**src/rtl/alu_muldiv_pkg.sv**
```systemverilog
// Shared definitions for the execute-stage ALU and ALU control.
//   alu_op_e   : 3-bit ALUCtl operation encoding
//   md_state_e : iterative multiply/divide sequencer states
//   hilo_t     : HI/LO register pair payload
package alu_muldiv_pkg;

  localparam int unsigned WIDTH = 32;
  localparam int unsigned CNT_W = $clog2(WIDTH);

  typedef enum logic [2:0] {
    OP_FORWARD = 3'b000,
    OP_OR      = 3'b001,
    OP_ADD     = 3'b010,
    OP_MFHI    = 3'b011,
    OP_MFLO    = 3'b100,
    OP_MUL     = 3'b101,
    OP_SUB     = 3'b110,
    OP_DIV     = 3'b111
  } alu_op_e;

  typedef enum logic [1:0] {
    ST_IDLE    = 2'd0,
    ST_MUL_RUN = 2'd1,
    ST_DIV_RUN = 2'd2,
    ST_FIX     = 2'd3
  } md_state_e;

  typedef struct packed {
    logic [WIDTH-1:0] hi;
    logic [WIDTH-1:0] lo;
  } hilo_t;

  // True for the operations handled by the iterative unit.
  function automatic logic is_muldiv(input alu_op_e op);
    return (op == OP_MUL) || (op == OP_DIV);
  endfunction

endpackage

```
**src/rtl/alu_muldiv_if.sv**
```systemverilog
// Pipeline <-> execute ALU bundle.
//   master (pipeline): drives A, B, ALUCtl, Start; receives Result, Zero,
//                      Busy, Stall, Done, DivZero.
//   slave  (ALU)     : the mirror image.
interface alu_muldiv_if;
  import alu_muldiv_pkg::*;

  logic [WIDTH-1:0] A;
  logic [WIDTH-1:0] B;
  alu_op_e          ALUCtl;
  logic             Start;
  logic [WIDTH-1:0] Result;
  logic             Zero;
  logic             Busy;
  logic             Stall;
  logic             Done;
  logic             DivZero;

  modport master (
    output A, B, ALUCtl, Start,
    input  Result, Zero, Busy, Stall, Done, DivZero
  );

  modport slave (
    input  A, B, ALUCtl, Start,
    output Result, Zero, Busy, Stall, Done, DivZero
  );

endinterface

```
**src/rtl/alu_muldiv_muldiv_iter.sv**
```systemverilog
// Iterative signed multiply / restoring divide sequencer.
//   clk, reset   : clock, synchronous active-high reset
//   i_start      : MUL/DIV request; accepted only while idle
//   i_op         : OP_MUL or OP_DIV
//   i_a, i_b     : operands, latched at accept
//   o_hilo_c     : sign-corrected HI/LO, valid while o_hilo_we_c is high
//   o_hilo_we_c  : HI/LO write strobe (FIX state)
//   o_busy       : operation in progress (RUN or FIX)
//   o_done       : one-cycle pulse after HI/LO were written
//   o_divzero    : sticky divide-by-zero flag
module alu_muldiv_muldiv_iter
  import alu_muldiv_pkg::*;
(
  input  logic             clk,
  input  logic             reset,
  input  logic             i_start,
  input  alu_op_e          i_op,
  input  logic [WIDTH-1:0] i_a,
  input  logic [WIDTH-1:0] i_b,
  output hilo_t            o_hilo_c,
  output logic             o_hilo_we_c,
  output logic             o_busy,
  output logic             o_done,
  output logic             o_divzero
);

  md_state_e          r_state,     w_state_nxt;
  logic [CNT_W-1:0]   r_cnt,       w_cnt_nxt;
  // MUL: {partial product, multiplier}; DIV: {remainder, quotient/dividend}
  logic [2*WIDTH-1:0] r_acc,       w_acc_nxt;
  // MUL: |A| (addend); DIV: |B| (divisor)
  logic [WIDTH-1:0]   r_opnd,      w_opnd_nxt;
  logic               r_neg_hi,    w_neg_hi_nxt;
  logic               r_neg_lo,    w_neg_lo_nxt;
  logic               r_is_mul,    w_is_mul_nxt;
  logic               r_dz,        w_dz_nxt;
  logic               r_divzero,   w_divzero_nxt;
  logic               r_done,      w_done_nxt;

  logic [WIDTH-1:0]   w_mag_a;
  logic [WIDTH-1:0]   w_mag_b;
  logic [WIDTH:0]     w_mul_sum;
  logic [WIDTH:0]     w_div_shift;
  logic [WIDTH:0]     w_div_trial;
  logic [2*WIDTH-1:0] w_prod_neg;

  assign w_mag_a = i_a[WIDTH-1] ? -i_a : i_a;
  assign w_mag_b = i_b[WIDTH-1] ? -i_b : i_b;

  // Shift-add step: add |A| to the upper half when the multiplier LSB is set.
  assign w_mul_sum = {1'b0, r_acc[2*WIDTH-1:WIDTH]}
                   + (r_acc[0] ? {1'b0, r_opnd} : {(WIDTH+1){1'b0}});

  // Restoring step: shift next dividend bit into the remainder, trial-subtract.
  assign w_div_shift = {r_acc[2*WIDTH-1:WIDTH], r_acc[WIDTH-1]};
  assign w_div_trial = w_div_shift - {1'b0, r_opnd};

  assign w_prod_neg = -r_acc;

  // State register and datapath registers.
  always_ff @(posedge clk) begin
    if (reset) begin
      r_state   <= ST_IDLE;
      r_cnt     <= '0;
      r_acc     <= '0;
      r_opnd    <= '0;
      r_neg_hi  <= 1'b0;
      r_neg_lo  <= 1'b0;
      r_is_mul  <= 1'b0;
      r_dz      <= 1'b0;
      r_divzero <= 1'b0;
      r_done    <= 1'b0;
    end else begin
      r_state   <= w_state_nxt;
      r_cnt     <= w_cnt_nxt;
      r_acc     <= w_acc_nxt;
      r_opnd    <= w_opnd_nxt;
      r_neg_hi  <= w_neg_hi_nxt;
      r_neg_lo  <= w_neg_lo_nxt;
      r_is_mul  <= w_is_mul_nxt;
      r_dz      <= w_dz_nxt;
      r_divzero <= w_divzero_nxt;
      r_done    <= w_done_nxt;
    end
  end

  // Next-state and datapath update.
  always_comb begin
    w_state_nxt   = r_state;
    w_cnt_nxt     = r_cnt;
    w_acc_nxt     = r_acc;
    w_opnd_nxt    = r_opnd;
    w_neg_hi_nxt  = r_neg_hi;
    w_neg_lo_nxt  = r_neg_lo;
    w_is_mul_nxt  = r_is_mul;
    w_dz_nxt      = r_dz;
    w_divzero_nxt = r_divzero;
    w_done_nxt    = 1'b0;
    o_hilo_we_c   = 1'b0;

    unique case (r_state)
      ST_IDLE: begin
        if (i_start) begin
          w_cnt_nxt     = '0;
          w_divzero_nxt = 1'b0;
          w_neg_lo_nxt  = i_a[WIDTH-1] ^ i_b[WIDTH-1];
          if (i_op == OP_MUL) begin
            w_state_nxt  = ST_MUL_RUN;
            w_acc_nxt    = {{WIDTH{1'b0}}, w_mag_b};
            w_opnd_nxt   = w_mag_a;
            w_neg_hi_nxt = i_a[WIDTH-1] ^ i_b[WIDTH-1];
            w_is_mul_nxt = 1'b1;
            w_dz_nxt     = 1'b0;
          end else if (i_b == '0) begin
            // Divide by zero bypasses RUN; FIX passes A / all-ones through.
            w_state_nxt  = ST_FIX;
            w_acc_nxt    = {i_a, {WIDTH{1'b1}}};
            w_opnd_nxt   = '0;
            w_neg_hi_nxt = 1'b0;
            w_is_mul_nxt = 1'b0;
            w_dz_nxt     = 1'b1;
          end else begin
            w_state_nxt  = ST_DIV_RUN;
            w_acc_nxt    = {{WIDTH{1'b0}}, w_mag_a};
            w_opnd_nxt   = w_mag_b;
            w_neg_hi_nxt = i_a[WIDTH-1];
            w_is_mul_nxt = 1'b0;
            w_dz_nxt     = 1'b0;
          end
        end
      end

      ST_MUL_RUN: begin
        w_acc_nxt = {w_mul_sum, r_acc[WIDTH-1:1]};
        w_cnt_nxt = r_cnt + CNT_W'(1);
        if (r_cnt == CNT_W'(WIDTH-1)) w_state_nxt = ST_FIX;
      end

      ST_DIV_RUN: begin
        if (!w_div_trial[WIDTH]) begin
          w_acc_nxt = {w_div_trial[WIDTH-1:0], r_acc[WIDTH-2:0], 1'b1};
        end else begin
          w_acc_nxt = {w_div_shift[WIDTH-1:0], r_acc[WIDTH-2:0], 1'b0};
        end
        w_cnt_nxt = r_cnt + CNT_W'(1);
        if (r_cnt == CNT_W'(WIDTH-1)) w_state_nxt = ST_FIX;
      end

      ST_FIX: begin
        o_hilo_we_c = 1'b1;
        w_done_nxt  = 1'b1;
        if (r_dz) w_divzero_nxt = 1'b1;
        w_state_nxt = ST_IDLE;
      end

      default: w_state_nxt = ST_IDLE;
    endcase
  end

  // Sign fix-up of the unsigned magnitude result.
  always_comb begin
    o_hilo_c.hi = r_acc[2*WIDTH-1:WIDTH];
    o_hilo_c.lo = r_acc[WIDTH-1:0];
    if (!r_dz) begin
      if (r_is_mul) begin
        if (r_neg_hi) {o_hilo_c.hi, o_hilo_c.lo} = w_prod_neg;
      end else begin
        if (r_neg_hi) o_hilo_c.hi = -r_acc[2*WIDTH-1:WIDTH];
        if (r_neg_lo) o_hilo_c.lo = -r_acc[WIDTH-1:0];
      end
    end
  end

  assign o_busy    = (r_state != ST_IDLE);
  assign o_done    = r_done;
  assign o_divzero = r_divzero;

endmodule

```
**src/rtl/alu_muldiv.sv**
```systemverilog
// Execute-stage ALU with architectural HI/LO and iterative MUL/DIV.
//   clk, reset : clock, synchronous active-high reset
//   bus.A/B    : operands (rs, rt/imm)
//   bus.ALUCtl : operation code
//   bus.Start  : instruction valid in EX
//   bus.Result : combinational result, bus.Zero = (Result == 0)
//   bus.Busy   : MUL/DIV in progress
//   bus.Stall  : hold EX (MUL/DIV/MFHI/MFLO issued while busy)
//   bus.Done   : one-cycle pulse after HI/LO update
//   bus.DivZero: sticky, last DIV had B == 0
module alu_muldiv
  import alu_muldiv_pkg::*;
(
  input  logic         clk,
  input  logic         reset,
  alu_muldiv_if.slave  bus
);

  logic [WIDTH-1:0] r_hi;
  logic [WIDTH-1:0] r_lo;

  hilo_t            w_hilo;
  logic             w_hilo_we;
  logic             w_busy;
  logic             w_done;
  logic             w_divzero;
  logic             w_md_start;
  logic             w_needs_unit;
  logic [WIDTH-1:0] w_result;

  assign w_md_start = bus.Start && is_muldiv(bus.ALUCtl);

  alu_muldiv_muldiv_iter u_muldiv_iter (
    .clk         (clk),
    .reset       (reset),
    .i_start     (w_md_start),
    .i_op        (bus.ALUCtl),
    .i_a         (bus.A),
    .i_b         (bus.B),
    .o_hilo_c    (w_hilo),
    .o_hilo_we_c (w_hilo_we),
    .o_busy      (w_busy),
    .o_done      (w_done),
    .o_divzero   (w_divzero)
  );

  // Architectural HI/LO, written at the end of FIX.
  always_ff @(posedge clk) begin
    if (reset) begin
      r_hi <= '0;
      r_lo <= '0;
    end else if (w_hilo_we) begin
      r_hi <= w_hilo.hi;
      r_lo <= w_hilo.lo;
    end
  end

  // Combinational operation mux; MUL/DIV report zero here.
  always_comb begin
    w_result = '0;
    unique case (bus.ALUCtl)
      OP_FORWARD: w_result = bus.A;
      OP_OR:      w_result = bus.A | bus.B;
      OP_ADD:     w_result = bus.A + bus.B;
      OP_SUB:     w_result = bus.A - bus.B;
      OP_MFHI:    w_result = r_hi;
      OP_MFLO:    w_result = r_lo;
      OP_MUL:     w_result = '0;
      OP_DIV:     w_result = '0;
      default:    w_result = '0;
    endcase
  end

  // Ops that touch the iterative unit or HI/LO must wait for it.
  assign w_needs_unit = is_muldiv(bus.ALUCtl) ||
                        (bus.ALUCtl == OP_MFHI) || (bus.ALUCtl == OP_MFLO);

  assign bus.Result  = w_result;
  assign bus.Zero    = (w_result == '0);
  assign bus.Busy    = w_busy;
  assign bus.Stall   = w_busy && bus.Start && w_needs_unit;
  assign bus.Done    = w_done;
  assign bus.DivZero = w_divzero;

endmodule

```
**src/flat_wrapper.sv**
```systemverilog
// flat-port wrapper written by rule: the top's interface ports become plain ports
module alu_muldiv_flat import alu_muldiv_pkg::*;
  (clk, reset, bus_A, bus_B, bus_ALUCtl, bus_Start, bus_Result, bus_Zero, bus_Busy, bus_Stall, bus_Done, bus_DivZero);
  alu_muldiv_if bus_i ();
  input  logic clk;
  input  logic reset;
  input wire logic [$bits(bus_i.A)-1:0] bus_A;
  input wire logic [$bits(bus_i.B)-1:0] bus_B;
  input wire logic [$bits(bus_i.ALUCtl)-1:0] bus_ALUCtl;
  input wire logic [$bits(bus_i.Start)-1:0] bus_Start;
  output wire logic [$bits(bus_i.Result)-1:0] bus_Result;
  output wire logic [$bits(bus_i.Zero)-1:0] bus_Zero;
  output wire logic [$bits(bus_i.Busy)-1:0] bus_Busy;
  output wire logic [$bits(bus_i.Stall)-1:0] bus_Stall;
  output wire logic [$bits(bus_i.Done)-1:0] bus_Done;
  output wire logic [$bits(bus_i.DivZero)-1:0] bus_DivZero;
  assign bus_i.A = bus_A;
  assign bus_i.B = bus_B;
  assign bus_i.ALUCtl = bus_ALUCtl;
  assign bus_i.Start = bus_Start;
  assign bus_Result = bus_i.Result;
  assign bus_Zero = bus_i.Zero;
  assign bus_Busy = bus_i.Busy;
  assign bus_Stall = bus_i.Stall;
  assign bus_Done = bus_i.Done;
  assign bus_DivZero = bus_i.DivZero;
  alu_muldiv u_core (.clk(clk), .reset(reset), .bus(bus_i));
endmodule
```
**config.mk**
```make
export PLATFORM = ihp-sg13g2
export DESIGN_NAME = alu_muldiv_flat
export DESIGN_NICKNAME = d
export VERILOG_FILES = /design/src/rtl/alu_muldiv_pkg.sv /design/src/rtl/alu_muldiv_if.sv /design/src/rtl/alu_muldiv_muldiv_iter.sv /design/src/rtl/alu_muldiv.sv /design/src/flat_wrapper.sv
export SDC_FILE = /design/constraint.sdc
export NUM_CORES = 1
export LEC_CHECK = 0
export BUFFER_PORTS_ARGS = -buffer_cell sg13g2_buf_4
export CAP_MARGIN = 30
export CORE_UTILIZATION = 50
export CTS_BUF_LIST = sg13g2_buf_8
export CTS_CLUSTER_DIAMETER = 150
export DETAILED_ROUTE_END_ITERATION = 6
export GPL_TIMING_DRIVEN = 0
export HOLD_SLACK_MARGIN = 0.08
export PLACE_DENSITY = 0.67
export SYNTH_ARGS = -nofsm -noshare
export SYNTH_HDL_FRONTEND = slang
export SYNTH_SLANG_ARGS = --single-unit
```
**constraint.sdc**
```tcl
create_clock -name clk -period 6.2 [get_ports clk]
set_clock_uncertainty 0.15 [all_clocks]
set_input_delay 0.31 -clock clk [delete_from_list [all_inputs] [get_ports clk]]
set_output_delay 0.31 -clock clk [all_outputs]
set_load 0.05 [all_outputs]
```
# [Word-level counts from Yosys, hierarchy flattened]
# Cells that the tools add are included.
[word_totals] mem_bits_rw=0 reg_bits=173 latch_bits=0 word_cells=91 mem_bits_ro=0 mem_count=0 inputBits=70 out_inout_bits=37
[op_classes] bitwise=2 multipliers=0 reduce_logical=21 order_cmp=0 add_sub_neg=10 n_mux=32 eq_ne=14 shift=0 n_div=0
[op_table] op="$mux 64" n=7
[op_table] op="$mux 32" n=7
[op_table] op="$pmux 32 s7" n=1
[op_table] op="$pmux 64 s3" n=1
[op_table] op="$neg 32->32" n=4
[op_table] op="$logic_not 32->1" n=2
[op_table] op="$neg 64->64" n=1
[op_table] op="$add 32x32->33" n=1
[op_table] op="$sub 33x32->33" n=1
[op_table] op="$add 32x32->32" n=1
[op_table] op="$or 32x32->32" n=1
[op_table] op="$sub 32x32->32" n=1
[op_table] op="$eq 3x3->1 const B" n=4
[op_table] op="$pmux 5 s2" n=1
[op_table] op="$mux 1" n=9
[op_table] op="$reduce_and 2->1" n=4
[op_table] op="$eq 3x2->1 const B" n=2
[op_table] op="$mux 2" n=3
[op_table] op="$pmux 2 s3" n=1
[op_table] op="$reduce_bool 2->1" n=3
[op_table] op="$add 5x1->5 const B" n=1
[op_table] op="$eq 5x5->1 const B" n=1
[op_table] op="$mux 5" n=1
[op_table] op="$eq 2x2->1 const B" n=2
[op_table] op="other kinds (13)" n=19

# [Logic depth before layout (Yosys ltp)]
# Gate-level depths: netlist of the first run.
[depth] ltp_word=6 ltp_mapped=25 ltp_nobuf=18

# [Cells and area by module]
# A second synthesis of the first run with hierarchy kept.
[unflattened] cells_unflattened=3148 area_unflattened_um2=37101.4
[by_module_without_submodules] module="alu_muldiv_muldiv_iter" instances=1 seq_area_each_um2=5339.8 cells_per_inst=2113 area_each_um2=24157.2
[by_module_without_submodules] module="alu_muldiv" instances=1 seq_area_each_um2=3135.3 cells_per_inst=1035 area_each_um2=12944.2

# [Least setup slack after synthesis of the first run]
# OpenSTA, ideal clock, no wires.
[synth_timing] path_kind="input-to-output" start="input port bus_B[4]" end="output port bus_Zero" arrival_ns=3.733 n_path_buf=4 setup_slack_ns=2.007 required_time_ns=5.740 path_stages=22 path_cell_list="buf_1 > or4_1 > buf_1 > nor4_1 > buf_1 > nor2_1 > xnor2_1 > nor4_1 > a221oi_1 > o21ai_1 > buf_1 > a21o_1 > nor4_2 > o21ai_1 > a21o_1 > a221oi_1 > nor2_1 > a21oi_1 > a22oi_1 > nor4_1 > nand4_1 > nor4_1"
[synth_between] elab_chain_len=3 word_cells_on_any_way=5 cone_classes="add/sub: 2; mux: 1; bitwise: 1; reduce/logical: 1"
[synth_lines] item="start, declared" line="flat_wrapper.sv:8" text="input wire logic [$bits(bus_i.B)-1:0] bus_B;"
[synth_lines] item="$add 32x32->32 / $sub 32x32->32 (equally long branches)" line="alu_muldiv.sv:64, alu_muldiv.sv:65"
[synth_lines] item="$pmux 32 s7 (*)" line="alu_muldiv.sv:61" text="unique case (bus.ALUCtl)"
[synth_lines] item="named net bus_Result[28]" line="flat_wrapper.sv:11" text="output wire logic [$bits(bus_i.Result)-1:0] bus_Result;"
[synth_lines] item="$logic_not 32->1 (*)" line="alu_muldiv.sv:79" text="assign bus.Zero = (w_result == '0);"
[synth_lines] item="end, declared" line="flat_wrapper.sv:12" text="output wire logic [$bits(bus_i.Zero)-1:0] bus_Zero;"
# The timed path passes the listed nets; every way through them passes the cells marked *.

# [Final worst setup path of the first run]
[layout_timing] start="input port bus_ALUCtl[0]" end="output port bus_Zero"
[layout_between] elab_chain_len=4 word_cells_on_any_way=11 cone_classes="eq/ne: 7; mux: 1; reduce/logical: 3"
[layout_lines] item="start, declared" line="flat_wrapper.sv:9" text="input wire logic [$bits(bus_i.ALUCtl)-1:0] bus_ALUCtl;"
[layout_lines] item="$eq 3x3->1" line="alu_muldiv.sv:61"
[layout_lines] item="$reduce_or 2->1 (no source line)"
[layout_lines] item="$pmux 32 s7 (*)" line="alu_muldiv.sv:61"
[layout_lines] item="$logic_not 32->1 (*)" line="alu_muldiv.sv:79"
# Every way passes the cells marked *; elsewhere a longest branch is shown, timed or not.

==> metrics, run 1 <==
status finished, violations left; failing checks fanout limit; startpoint type of the worst setup path input port; fraction of the yosys area taken by sequential cells 23.1%; DP Wirelength 107000 µm; cell repeated most along the worst path sg13g2_buf_1; clock insertion delay at the later pin of the skew report 0.32 ns; Metal4 layer wire length in the routed design 12000 µm; number of buffers created by CTS 49; number of warnings printed during yosys synthesis 1; Reg2Reg Capture Point u_core.r_hi[31]; min Tclk post-route 5.63 ns; setup repair after global routing missed its margin no; antenna-violating nets left 0; starting density of the core 50.6%; worst path bufs/invs 14; CP arrival 5.17 ns; flip-flop and latch count after synthesis 173; most frequent cell after synthesis sg13g2_nor2_1; gp weighted congestion 0.554; Crit. End Element output port; post-CTS clock slew at the launch and capture registers of the worst setup and hold paths 0.03 ns; IO buf count 44; cell count after synthesis 3145; max-fanout violation count 1; Worst Max-Slew Pin Slew 0.533 ns; required time at the worst-slack endpoint 5.74 ns; count of pins on the block boundary 107; Crit. Startpoint bus_ALUCtl[0]; peak ir drop on the vdd network 6.39 mV; P_leak 2.08 µW; worst reg-to-reg path cell count 25; buffer cell driving the clock tree root sg13g2_buf_8; Yosys top cell area share 23.1%; Fin Hold WS 0.170 ns; critical register-to-register path startpoint u_core.u_muldiv_iter.r_acc[0]; maximum net fanout on the critical path 8; Final Max Tran Viols 0; top post-synthesis cells by count sg13g2_nor2_1, sg13g2_buf_1, sg13g2_nand2_1; power per cell area 128 mW/mm²; relative max-transition margin 78.7%; global-route wire length before repair 181000 µm; chip width 306 µm; number of cells upsized or downsized after cts 0; floorplan die area 0.0936 mm²; Routed WL per cell 34.4 µm; family of cells with the greatest summed delay on the critical path buffers and inverters; aggregate global routing overflow 0; Slowest cell on crit path sg13g2_nor4_1; biggest area consumer among synthesized cells sg13g2_dfrbpq_1; number of violations reported at the end of detailed-routing iteration 0 2463; total via count after detailed routing 25300; Hold Vio Cnt, Final 0; layout overhead on the synthesized area 13.4%; final worst slack 0.574 ns; CTS sink count 173; cts hold-fix bufs 0; DRC errors left 0; Post-CTS Repair Setup Buffers 0; synthesized area per cell 11.7 µm²; TNS Setup 0 ns; logic depth of the worst path, buffers included 29; Crit path largest cell delay 0.35 ns; Max Root-Sink Buffers 3; detailed-routing iteration count for the pre-antenna-repair pass 5; Metal3 wire length 58600 µm; total number of H-tree levels 5; number of global-route vias before repair 23700; number of distinct library cells after synthesis 35; initial antenna violation count 0; final routed wirelength across all metal layers 126000 µm; reported max-cap violation count 0; count of inserted tapcells 0; capture point of the worst path bus_Zero; global routing usage summed across all routing layers 17.2%; Antenna Cells 0; top layer in use Metal5; y dimension of the die 306 µm; prevailing post-synth register cell sg13g2_dfrbpq_1; Avg Vias per Cell 6.89; main area contributors after synthesis sg13g2_dfrbpq_1, sg13g2_xnor2_1, sg13g2_nor2_1; placeable core area 0.0725 mm²; largest net degree at the start of global routing 17; hold crit path type reg -> reg; FP Rows 71; final critical-path share of the clock period 90.7%; Netlist Area Pre-Place 0.0367 mm²; Power, Total 5320 µW; Final #Nets 3729; worst slack after detailed placement 0.643 ns; total routed wire length on the Metal2 layer 53000 µm; TritonCTS clock tree done; fraction of final layout cells with drive strength greater than 1 5.12%; internal reg-to-reg setup slack 1.64 ns; number of setup violations in the final report 0; f_max 178 MHz; worst setup path category in -> out
state kept, by name, summed over array words and instances, names as in the netlist:
register	flops
u_core.u_muldiv_iter.r_state	2
u_core.u_muldiv_iter.r_is_mul	1
u_core.u_muldiv_iter.r_dz	1
u_core.u_muldiv_iter.r_acc	64
u_core.r_hi	32
u_core.u_muldiv_iter.o_done	1
u_core.u_muldiv_iter.r_cnt	5
u_core.u_muldiv_iter.r_neg_lo	1
u_core.u_muldiv_iter.r_opnd	32
u_core.u_muldiv_iter.o_divzero	1
u_core.u_muldiv_iter.r_neg_hi	1
u_core.r_lo	32
how the worst min path moves through the flow:
stage | cells past startpoint | endpoint | startpoint
floorplan | 2 | u_core.r_lo[0] | u_core.r_lo[0]
global placement | 2 | u_core.u_muldiv_iter.r_neg_lo | u_core.u_muldiv_iter.r_neg_lo
detailed placement | 2 | u_core.r_lo[20] | u_core.r_lo[20]
CTS | 2 | u_core.r_lo[20] | u_core.r_lo[20]
global route | 2 | u_core.r_lo[16] | u_core.r_lo[16]
finish | 2 | u_core.r_hi[13] | u_core.r_hi[13]
stage by stage:
step	std cells	util, %	area, µm²
2_1_floorplan	3317	-	38000
3_3_place_gp	3361	53.2	38600
3_5_place_dp	3608	55.7	40400
4_1_cts	3670	57.4	41600
5_1_grt	3670	57.4	41600
6_report	3670	57.4	41600
worst register-to-register path: stages, from the launching register on:
cell	delay, ns
sg13g2_dfrbpq_1	0.20
sg13g2_buf_16	0.09
sg13g2_buf_1	0.17
sg13g2_or4_1	0.24
sg13g2_buf_4	0.09
sg13g2_or4_1	0.18
sg13g2_nor4_2	0.17
sg13g2_and4_1	0.21
sg13g2_buf_2	0.09
sg13g2_and4_1	0.19
sg13g2_buf_8	0.09
sg13g2_nand4_1	0.24
sg13g2_nor4_2	0.28
sg13g2_nand4_1	0.46
sg13g2_a21oi_2	0.19
sg13g2_nand2_2	0.14
sg13g2_or3_1	0.18
sg13g2_buf_4	0.08
sg13g2_nor4_2	0.18
sg13g2_nand3_1	0.18
sg13g2_nand3b_1	0.15
sg13g2_buf_4	0.11
sg13g2_nor4_2	0.09
sg13g2_nor2_1	0.07
sg13g2_xnor2_1	0.13
sg13g2_a21oi_2	0.08
area by class of cell:
type	count	area (µm²)
plain buffers	426	3420
clock buffers	49	1160
clock inverters	13	70.8
fillers	4353	30900
inverters	112	610
multi-input cells	2433	24200
flip-flops and latches	173	8480
tie cells	173	1260
repair buffers	291	2430
kinds of logic after synthesis:
group | synth area share [%]
buffers and inverters | 11.0
other | 0.0198
muxes | 0.346
DFF | 23.1
AOI/OAI and AO/OA | 22.7
xor gates and xnor gates | 12.7
and+or+nand+nor | 30.2
cells in the final DEF, fill, tap and decap left out:
| master | netlist | routed |
|---|---|---|
| sg13g2_a221oi_1 | 126 | 126 |
| sg13g2_buf_2 | 55 | 55 |
| sg13g2_o21ai_1 | 289 | 289 |
| sg13g2_a21oi_1 | 241 | 241 |
| sg13g2_or4_1 | 11 | 11 |
| sg13g2_or2_1 | 26 | 26 |
| sg13g2_nand2_1 | 290 | 290 |
| sg13g2_buf_4 | 22 | 66 |
| sg13g2_nand3b_1 | 11 | 11 |
| sg13g2_nor4_2 | 9 | 9 |
| sg13g2_a21o_1 | 54 | 54 |
| sg13g2_inv_1 | 112 | 125 |
| sg13g2_and2_1 | 38 | 38 |
| sg13g2_nand3_1 | 107 | 107 |
| sg13g2_buf_16 | 1 | 1 |
| sg13g2_a21oi_2 | 2 | 2 |
| sg13g2_mux2_1 | 7 | 7 |
| sg13g2_xnor2_1 | 254 | 254 |
| sg13g2_buf_1 | 346 | 593 |
| sg13g2_buf_8 | 2 | 51 |
| sg13g2_nand2_2 | 1 | 1 |
| sg13g2_nor2b_1 | 48 | 48 |
| sg13g2_nor2_1 | 439 | 439 |
| sg13g2_nand4_1 | 31 | 31 |
| sg13g2_a22oi_1 | 90 | 90 |
| sg13g2_nor3_2 | 3 | 3 |
| sg13g2_and4_1 | 10 | 10 |
| sg13g2_dfrbpq_1 | 173 | 173 |
| sg13g2_tiehi | 1 | 173 |
| sg13g2_xor2_1 | 66 | 66 |
| sg13g2_nor4_1 | 40 | 40 |
| sg13g2_nor3_1 | 132 | 132 |
| sg13g2_nand2b_1 | 64 | 64 |
| sg13g2_or3_1 | 18 | 18 |
| sg13g2_and3_1 | 26 | 26 |
metal layers:
metal,track usage (%),vias to the layer above
Metal4,1.64,141
Metal2,38.0,11700
Metal3,28.9,1711
Metal5,1.08,-
Metal1,-,11700
power by group:
part	total (µW)	switching (µW)	internal, µW
sequential	1770	39.2	1730
clock	980	392	586
combinational	2570	1670	898
Note: power is estimated with default switching activity, not from simulation.
==> inputs of run 2 (changes only) <==
==> constraint.sdc (replaced) <==
create_clock -name clk -period 6.2 [get_ports clk]
set_clock_uncertainty 0.15 [all_clocks]
set_input_delay 1.24 -clock clk [delete_from_list [all_inputs] [get_ports clk]]
set_output_delay 1.24 -clock clk [all_outputs]
set_load 0.05 [all_outputs]
==> metrics, run 2 (same netlist as run 1, synthesis figures left out) <==
capture point of the worst path bus_Zero; CTS sink count 173; Avg Vias per Cell 6.89; worst setup path category in -> out; P_leak 2.04 µW; Crit. End Element output port; status finished, violations left; peak ir drop on the vdd network 6.47 mV; max reg flops 64; Sw Pwr 2110 µW; max-fanout violation count 1; detailed-routing iteration count for the pre-antenna-repair pass 5; relative max-transition margin 78.3%; DRC errors left 0; Reg2Reg Capture Point u_core.u_muldiv_iter.r_acc[60]; commonest non-fill, non-tap cell in the layout sg13g2_buf_1; Slowest cell on crit path sg13g2_nand4_1; Power, Total 5350 µW; hold path startpoint u_core.r_hi[13]; min Tclk post-route 6.08 ns; Hold Vio Cnt, Final 0; area of placed instances 0.0404 mm²; Final #Nets 3788; floorplan die area 0.0936 mm²; leading cell types in the layout, fill and taps excluded sg13g2_buf_1, sg13g2_nor2_1, sg13g2_o21ai_1; fraction of final layout cells with drive strength greater than 1 6.22%; placeable core area 0.0725 mm²; IO buf count 44; startpoint type of the worst setup path input port; maximum net fanout on the critical path 8; number of global-route vias before repair 23900; combinational fraction of design power 48.6%; aggregate global routing overflow 0; CP arrival 4.69 ns; Max Root-Sink Buffers 3; starting density of the core 50.6%; Worst Max-Slew Pin Slew 0.545 ns; gp weighted congestion 0.554; DP Wirelength 107000 µm; hold crit path type reg -> reg; TritonCTS clock tree done; final routed wirelength across all metal layers 128000 µm; Crit. Startpoint bus_ALUCtl[0]; number of setup violations in the final report 0; post-CTS clock slew at the launch and capture registers of the worst setup and hold paths 0.03 ns; Final Max Tran Viols 0; fraction of power spent switching nets 39.5%; internal reg-to-reg setup slack 1.61 ns; FP Rows 71; part of the total power dissipated in sequential elements 33.0%; largest net degree at the start of global routing 17; number of violations reported at the end of detailed-routing iteration 0 2297; f_max 165 MHz; required time at the worst-slack endpoint 4.81 ns; critical register-to-register path startpoint u_core.u_muldiv_iter.r_acc[32]; reported max-cap violation count 0; cell internal power dissipation 3230 µW; final critical-path share of the clock period 98.0%; power share of the clock group 18.3%; number of buffers created by CTS 49; count of pins on the block boundary 107; Antenna Cells 0; failing checks fanout limit; global routing usage summed across all routing layers 17.3%; initial antenna violation count 0; cell repeated most along the worst path sg13g2_buf_8; Routed WL per cell 34.2 µm; worst reg-to-reg path cell count 27; clock insertion delay at the later pin of the skew report 0.32 ns; count of inserted tapcells 0; total via count after detailed routing 25700; buffer cell driving the clock tree root sg13g2_buf_8; antenna-violating nets left 0; global-route wire length before repair 183000 µm; power per cell area 126 mW/mm²; chip width 306 µm; y dimension of the die 306 µm; Crit path largest cell delay 0.27 ns; layout overhead on the synthesized area 15.7%; total number of H-tree levels 5; register with the most flip-flops u_core.u_muldiv_iter.r_acc; final design area excluding fillers 0.0425 mm²
## run 2: cell type report
| cell class | instances | area [µm²] |
|---|---|---|
| fillers | 4293 | 30100 |
| multi-input cells | 2433 | 24300 |
| flip-flops and latches | 173 | 8480 |
| plain buffers | 425 | 3490 |
| repair buffers | 351 | 3100 |
| tie cells | 173 | 1260 |
| clock buffers | 49 | 1160 |
| inverters | 112 | 610 |
| clock inverters | 13 | 70.8 |
## run 2: metrics by stage
| step | hold slack, ns | worst slack (ns) | TNS [ns] | instances | utilization [%] |
|---|---|---|---|---|---|
| 2_1_floorplan | 0.129 | 0.147 | 0 | 3317 | - |
| 3_3_place_gp | 0.154 | -0.327 | -0.327 | 3361 | 53.2 |
| 3_5_place_dp | 0.158 | -1.22 | -2.34 | 3608 | 55.7 |
| 4_1_cts | 0.167 | 0.00980 | 0 | 3701 | 57.9 |
| 5_1_grt | 0.184 | -0.0623 | -0.0623 | 3729 | 58.5 |
| 6_report | 0.173 | 0.122 | 0 | 3729 | 58.5 |
## run 2: what timing repair did
item                       in CTS  in global routing
pin swaps                      13                 31
setup buffers                  31                 34
resized for setup              31                 37
hold buffers                    0                  0
setup endpoints to repair       8                  7
## run 2: power groups by stage
stage	combinational, µW	sequential, µW	clock [µW]
6_report	2600	1770	981
5_1_grt	2790	1770	1020
4_1_cts	2510	1760	967
3_5_place_dp	2480	1780	0
3_3_place_gp	2290	1780	0
2_1_floorplan	1700	1760	0
## run 2: routing by layer
metal / wire length (µm) / part of all wire, % / up-vias / global-route usage (%)
Metal2: 52600 / 41 / 11900 / 38.1
Metal4: 13400 / 11 / 137 / 1.92
Metal1: - / - / 11800 / -
Metal3: 58900 / 46 / 1881 / 29.1
Metal5: 2600 / 2.0 / - / 0.924
## run 2: worst max-delay path: cells and delay by family
family,cells,cell delay (ns)
AO/OA/AOI/OAI,4,0.39
XOR/XNOR,1,0.12
buffers and inverters,15,1.36
AND/OR/NAND/NOR,10,1.57
## run 2: worst min path at each step
stage / slack, ns / depth (start not counted) / endpoint
after floorplan: 0.13 / 2 / u_core.r_lo[0]
after global placement: 0.15 / 2 / u_core.u_muldiv_iter.r_neg_lo
after detailed placement: 0.16 / 2 / u_core.r_lo[20]
after CTS: 0.17 / 2 / u_core.r_lo[20]
after global routing: 0.18 / 2 / u_core.r_lo[16]
final: 0.17 / 2 / u_core.r_hi[13]
==> inputs of run 3 (changes only) <==
Settings changed: PLACE_DENSITY 0.67 to 0.66.
==> metrics, run 3 (same netlist as run 1, synthesis figures left out) <==
IO buf count 44; critical register-to-register path startpoint u_core.u_muldiv_iter.r_acc[0]; Crit. End Element output port; Final #Nets 3776; largest net degree at the start of global routing 17; family of cells with the greatest summed delay on the critical path simple AND/OR/NAND/NOR gates; hold crit path type reg -> reg; clock insertion delay at the later pin of the skew report 0.32 ns; Metal4 layer wire length in the routed design 12500 µm; Max Root-Sink Buffers 3; starting density of the core 50.6%; peak ir drop on the vdd network 5.34 mV; detailed-routing iteration count for the pre-antenna-repair pass 5; worst setup path category in -> out; number of global-route vias before repair 23700; buffer cell driving the clock tree root sg13g2_buf_8; Hold Vio Cnt, Final 0; global-route wire length before repair 182000 µm; Routed WL per cell 34.3 µm; max-fanout violation count 1; Final Max Tran Viols 0; min Tclk post-route 6.09 ns; area of placed instances 0.0404 mm²; cell-by-cell listing of the critical path buf_4 -> nor4_2 -> nand4_1 -> buf_2 -> buf_8 -> buf_8 -> o21ai_1 -> xor2_1 -> nand2b_1 -> and3_1 -> a21oi_1 -> a21o_1 -> buf_1 -> o21ai_1 -> nand2_1 -> xnor2_1 -> a221oi_1 -> and4_1 -> nand4_1 -> or3_1 -> nor4_2 -> nand4_1 -> nor4_2 -> buf_8; floorplan die area 0.0936 mm²; maximum net fanout on the critical path 8; internal reg-to-reg setup slack 1.67 ns; number of setup violations in the final report 0; Fill cells 4377; f_max 164 MHz; Antenna Cells 0; y dimension of the die 306 µm; total routed wire length on the Metal2 layer 53600 µm; Crit path largest cell delay 0.28 ns; Reg2Reg Capture Point u_core.r_hi[31]; DRC errors left 0; placeable core area 0.0725 mm²; post-CTS clock slew at the launch and capture registers of the worst setup and hold paths 0.03 ns; Worst Max-Slew Pin Slew 0.563 ns; chip width 306 µm; leading cell types in the layout, fill and taps excluded sg13g2_buf_1, sg13g2_nor2_1, sg13g2_o21ai_1; FP Rows 71; reported max-cap violation count 0; final routed wirelength across all metal layers 128000 µm; layout overhead on the synthesized area 15.6%; TritonCTS clock tree done; P_leak 2.02 µW; capture point of the worst path bus_Zero; cts hold-fix bufs 0; total number of H-tree levels 5; status finished, violations left; global routing usage summed across all routing layers 17.3%; CP arrival 4.70 ns; relative max-transition margin 77.5%; power per cell area 126 mW/mm²; final design area excluding fillers 0.0424 mm²; antenna-violating nets left 0; post-layout instance count excluding filler cells 3717; total via count after detailed routing 25400; Crit. Startpoint bus_B[0]; worst reg-to-reg path cell count 25; DP Wirelength 107000 µm; final critical-path share of the clock period 98.2%; CTS sink count 173; Final Core Density 58.5%; gp weighted congestion 0.554; commonest non-fill, non-tap cell in the layout sg13g2_buf_1; Avg Vias per Cell 6.84; initial antenna violation count 0; count of pins on the block boundary 107; Slowest cell on crit path sg13g2_a221oi_1; number of buffers created by CTS 49; number of violations reported at the end of detailed-routing iteration 0 2498; required time at the worst-slack endpoint 4.81 ns; worst path bufs/invs 6; startpoint type of the worst setup path input port; aggregate global routing overflow 0; failing checks fanout limit; max reg flops 64; Metal3 wire length 59200 µm; register with the most flip-flops u_core.u_muldiv_iter.r_acc; logic depth of the worst path, buffers included 24; fraction of final layout cells with drive strength greater than 1 6.43%; count of inserted tapcells 0; instance count after placement with tap cells included 3608
==> run 3: stage by stage <==
step / total power, µW / hold slack (ns) / TNS, ns / worst slack [ns]
detailed placement: 4250 / 0.157 / -2.03 / -1.21
global placement: 4070 / 0.155 / -0.320 / -0.320
CTS: 5230 / 0.166 / 0 / 0.00880
finish: 5340 / 0.166 / 0 / 0.112
global route: 5570 / 0.178 / -0.0714 / -0.0714
floorplan: 3460 / 0.129 / 0 / 0.147
==> run 3: area by class of cell <==
cell class | count | area (µm²) | share of cell area, %
Clock inverter | 13 | 70.8 | 0.167
Sequential cell | 173 | 8480 | 20.0
Timing Repair Buffer | 341 | 3020 | 7.12
Inverter | 112 | 610 | 1.44
Clock buffer | 49 | 1160 | 2.72
Tie cell | 173 | 1260 | 2.96
Buffer | 423 | 3480 | 8.20
Multi-Input combinational cell | 2433 | 24400 | 57.4
==> run 3: worst min-delay path, delay by kind of cell, from the launching register on <==
| family | cells | cell delay [ns] |
|---|---|---|
| flip-flops | 1 | 0.18 |
| AND/OR/NAND/NOR | 2 | 0.10 |
==> run 3: worst min path at each step <==
stage                                              from                             to  slack, ns  cells after the start
after floorplan                          u_core.r_lo[0]                 u_core.r_lo[0]       0.13                      2
after global placement    u_core.u_muldiv_iter.r_neg_lo  u_core.u_muldiv_iter.r_neg_lo       0.15                      2
after detailed placement                u_core.r_lo[24]                u_core.r_lo[24]       0.16                      2
after CTS                               u_core.r_lo[24]                u_core.r_lo[24]       0.17                      2
after global routing      u_core.u_muldiv_iter.r_neg_lo  u_core.u_muldiv_iter.r_neg_lo       0.18                      2
final                     u_core.u_muldiv_iter.r_neg_lo  u_core.u_muldiv_iter.r_neg_lo       0.17                      2
==> run 3: power by group <==
part	internal, µW	total, µW	switching (µW)
clock network	586	983	395
logic	915	2600	1680
registers	1730	1760	38.2
total	3230	5340	2110
==> run 3: timing repair <==
item,in CTS,in global routing
resized for setup,31,48
cloned,0,0
pin swaps,12,40
setup buffers,5,45
endpoints found under the setup margin,7,4
endpoints found under the hold margin,0,0
==> run 3: routing by layer <==
metal	track usage (%)	part of all wire, %	up-vias
Metal1	-	-	11800
Metal2	38.5	42	11800
Metal3	29.0	46	1737
Metal4	1.61	9.8	141
Metal5	0.891	1.9	-
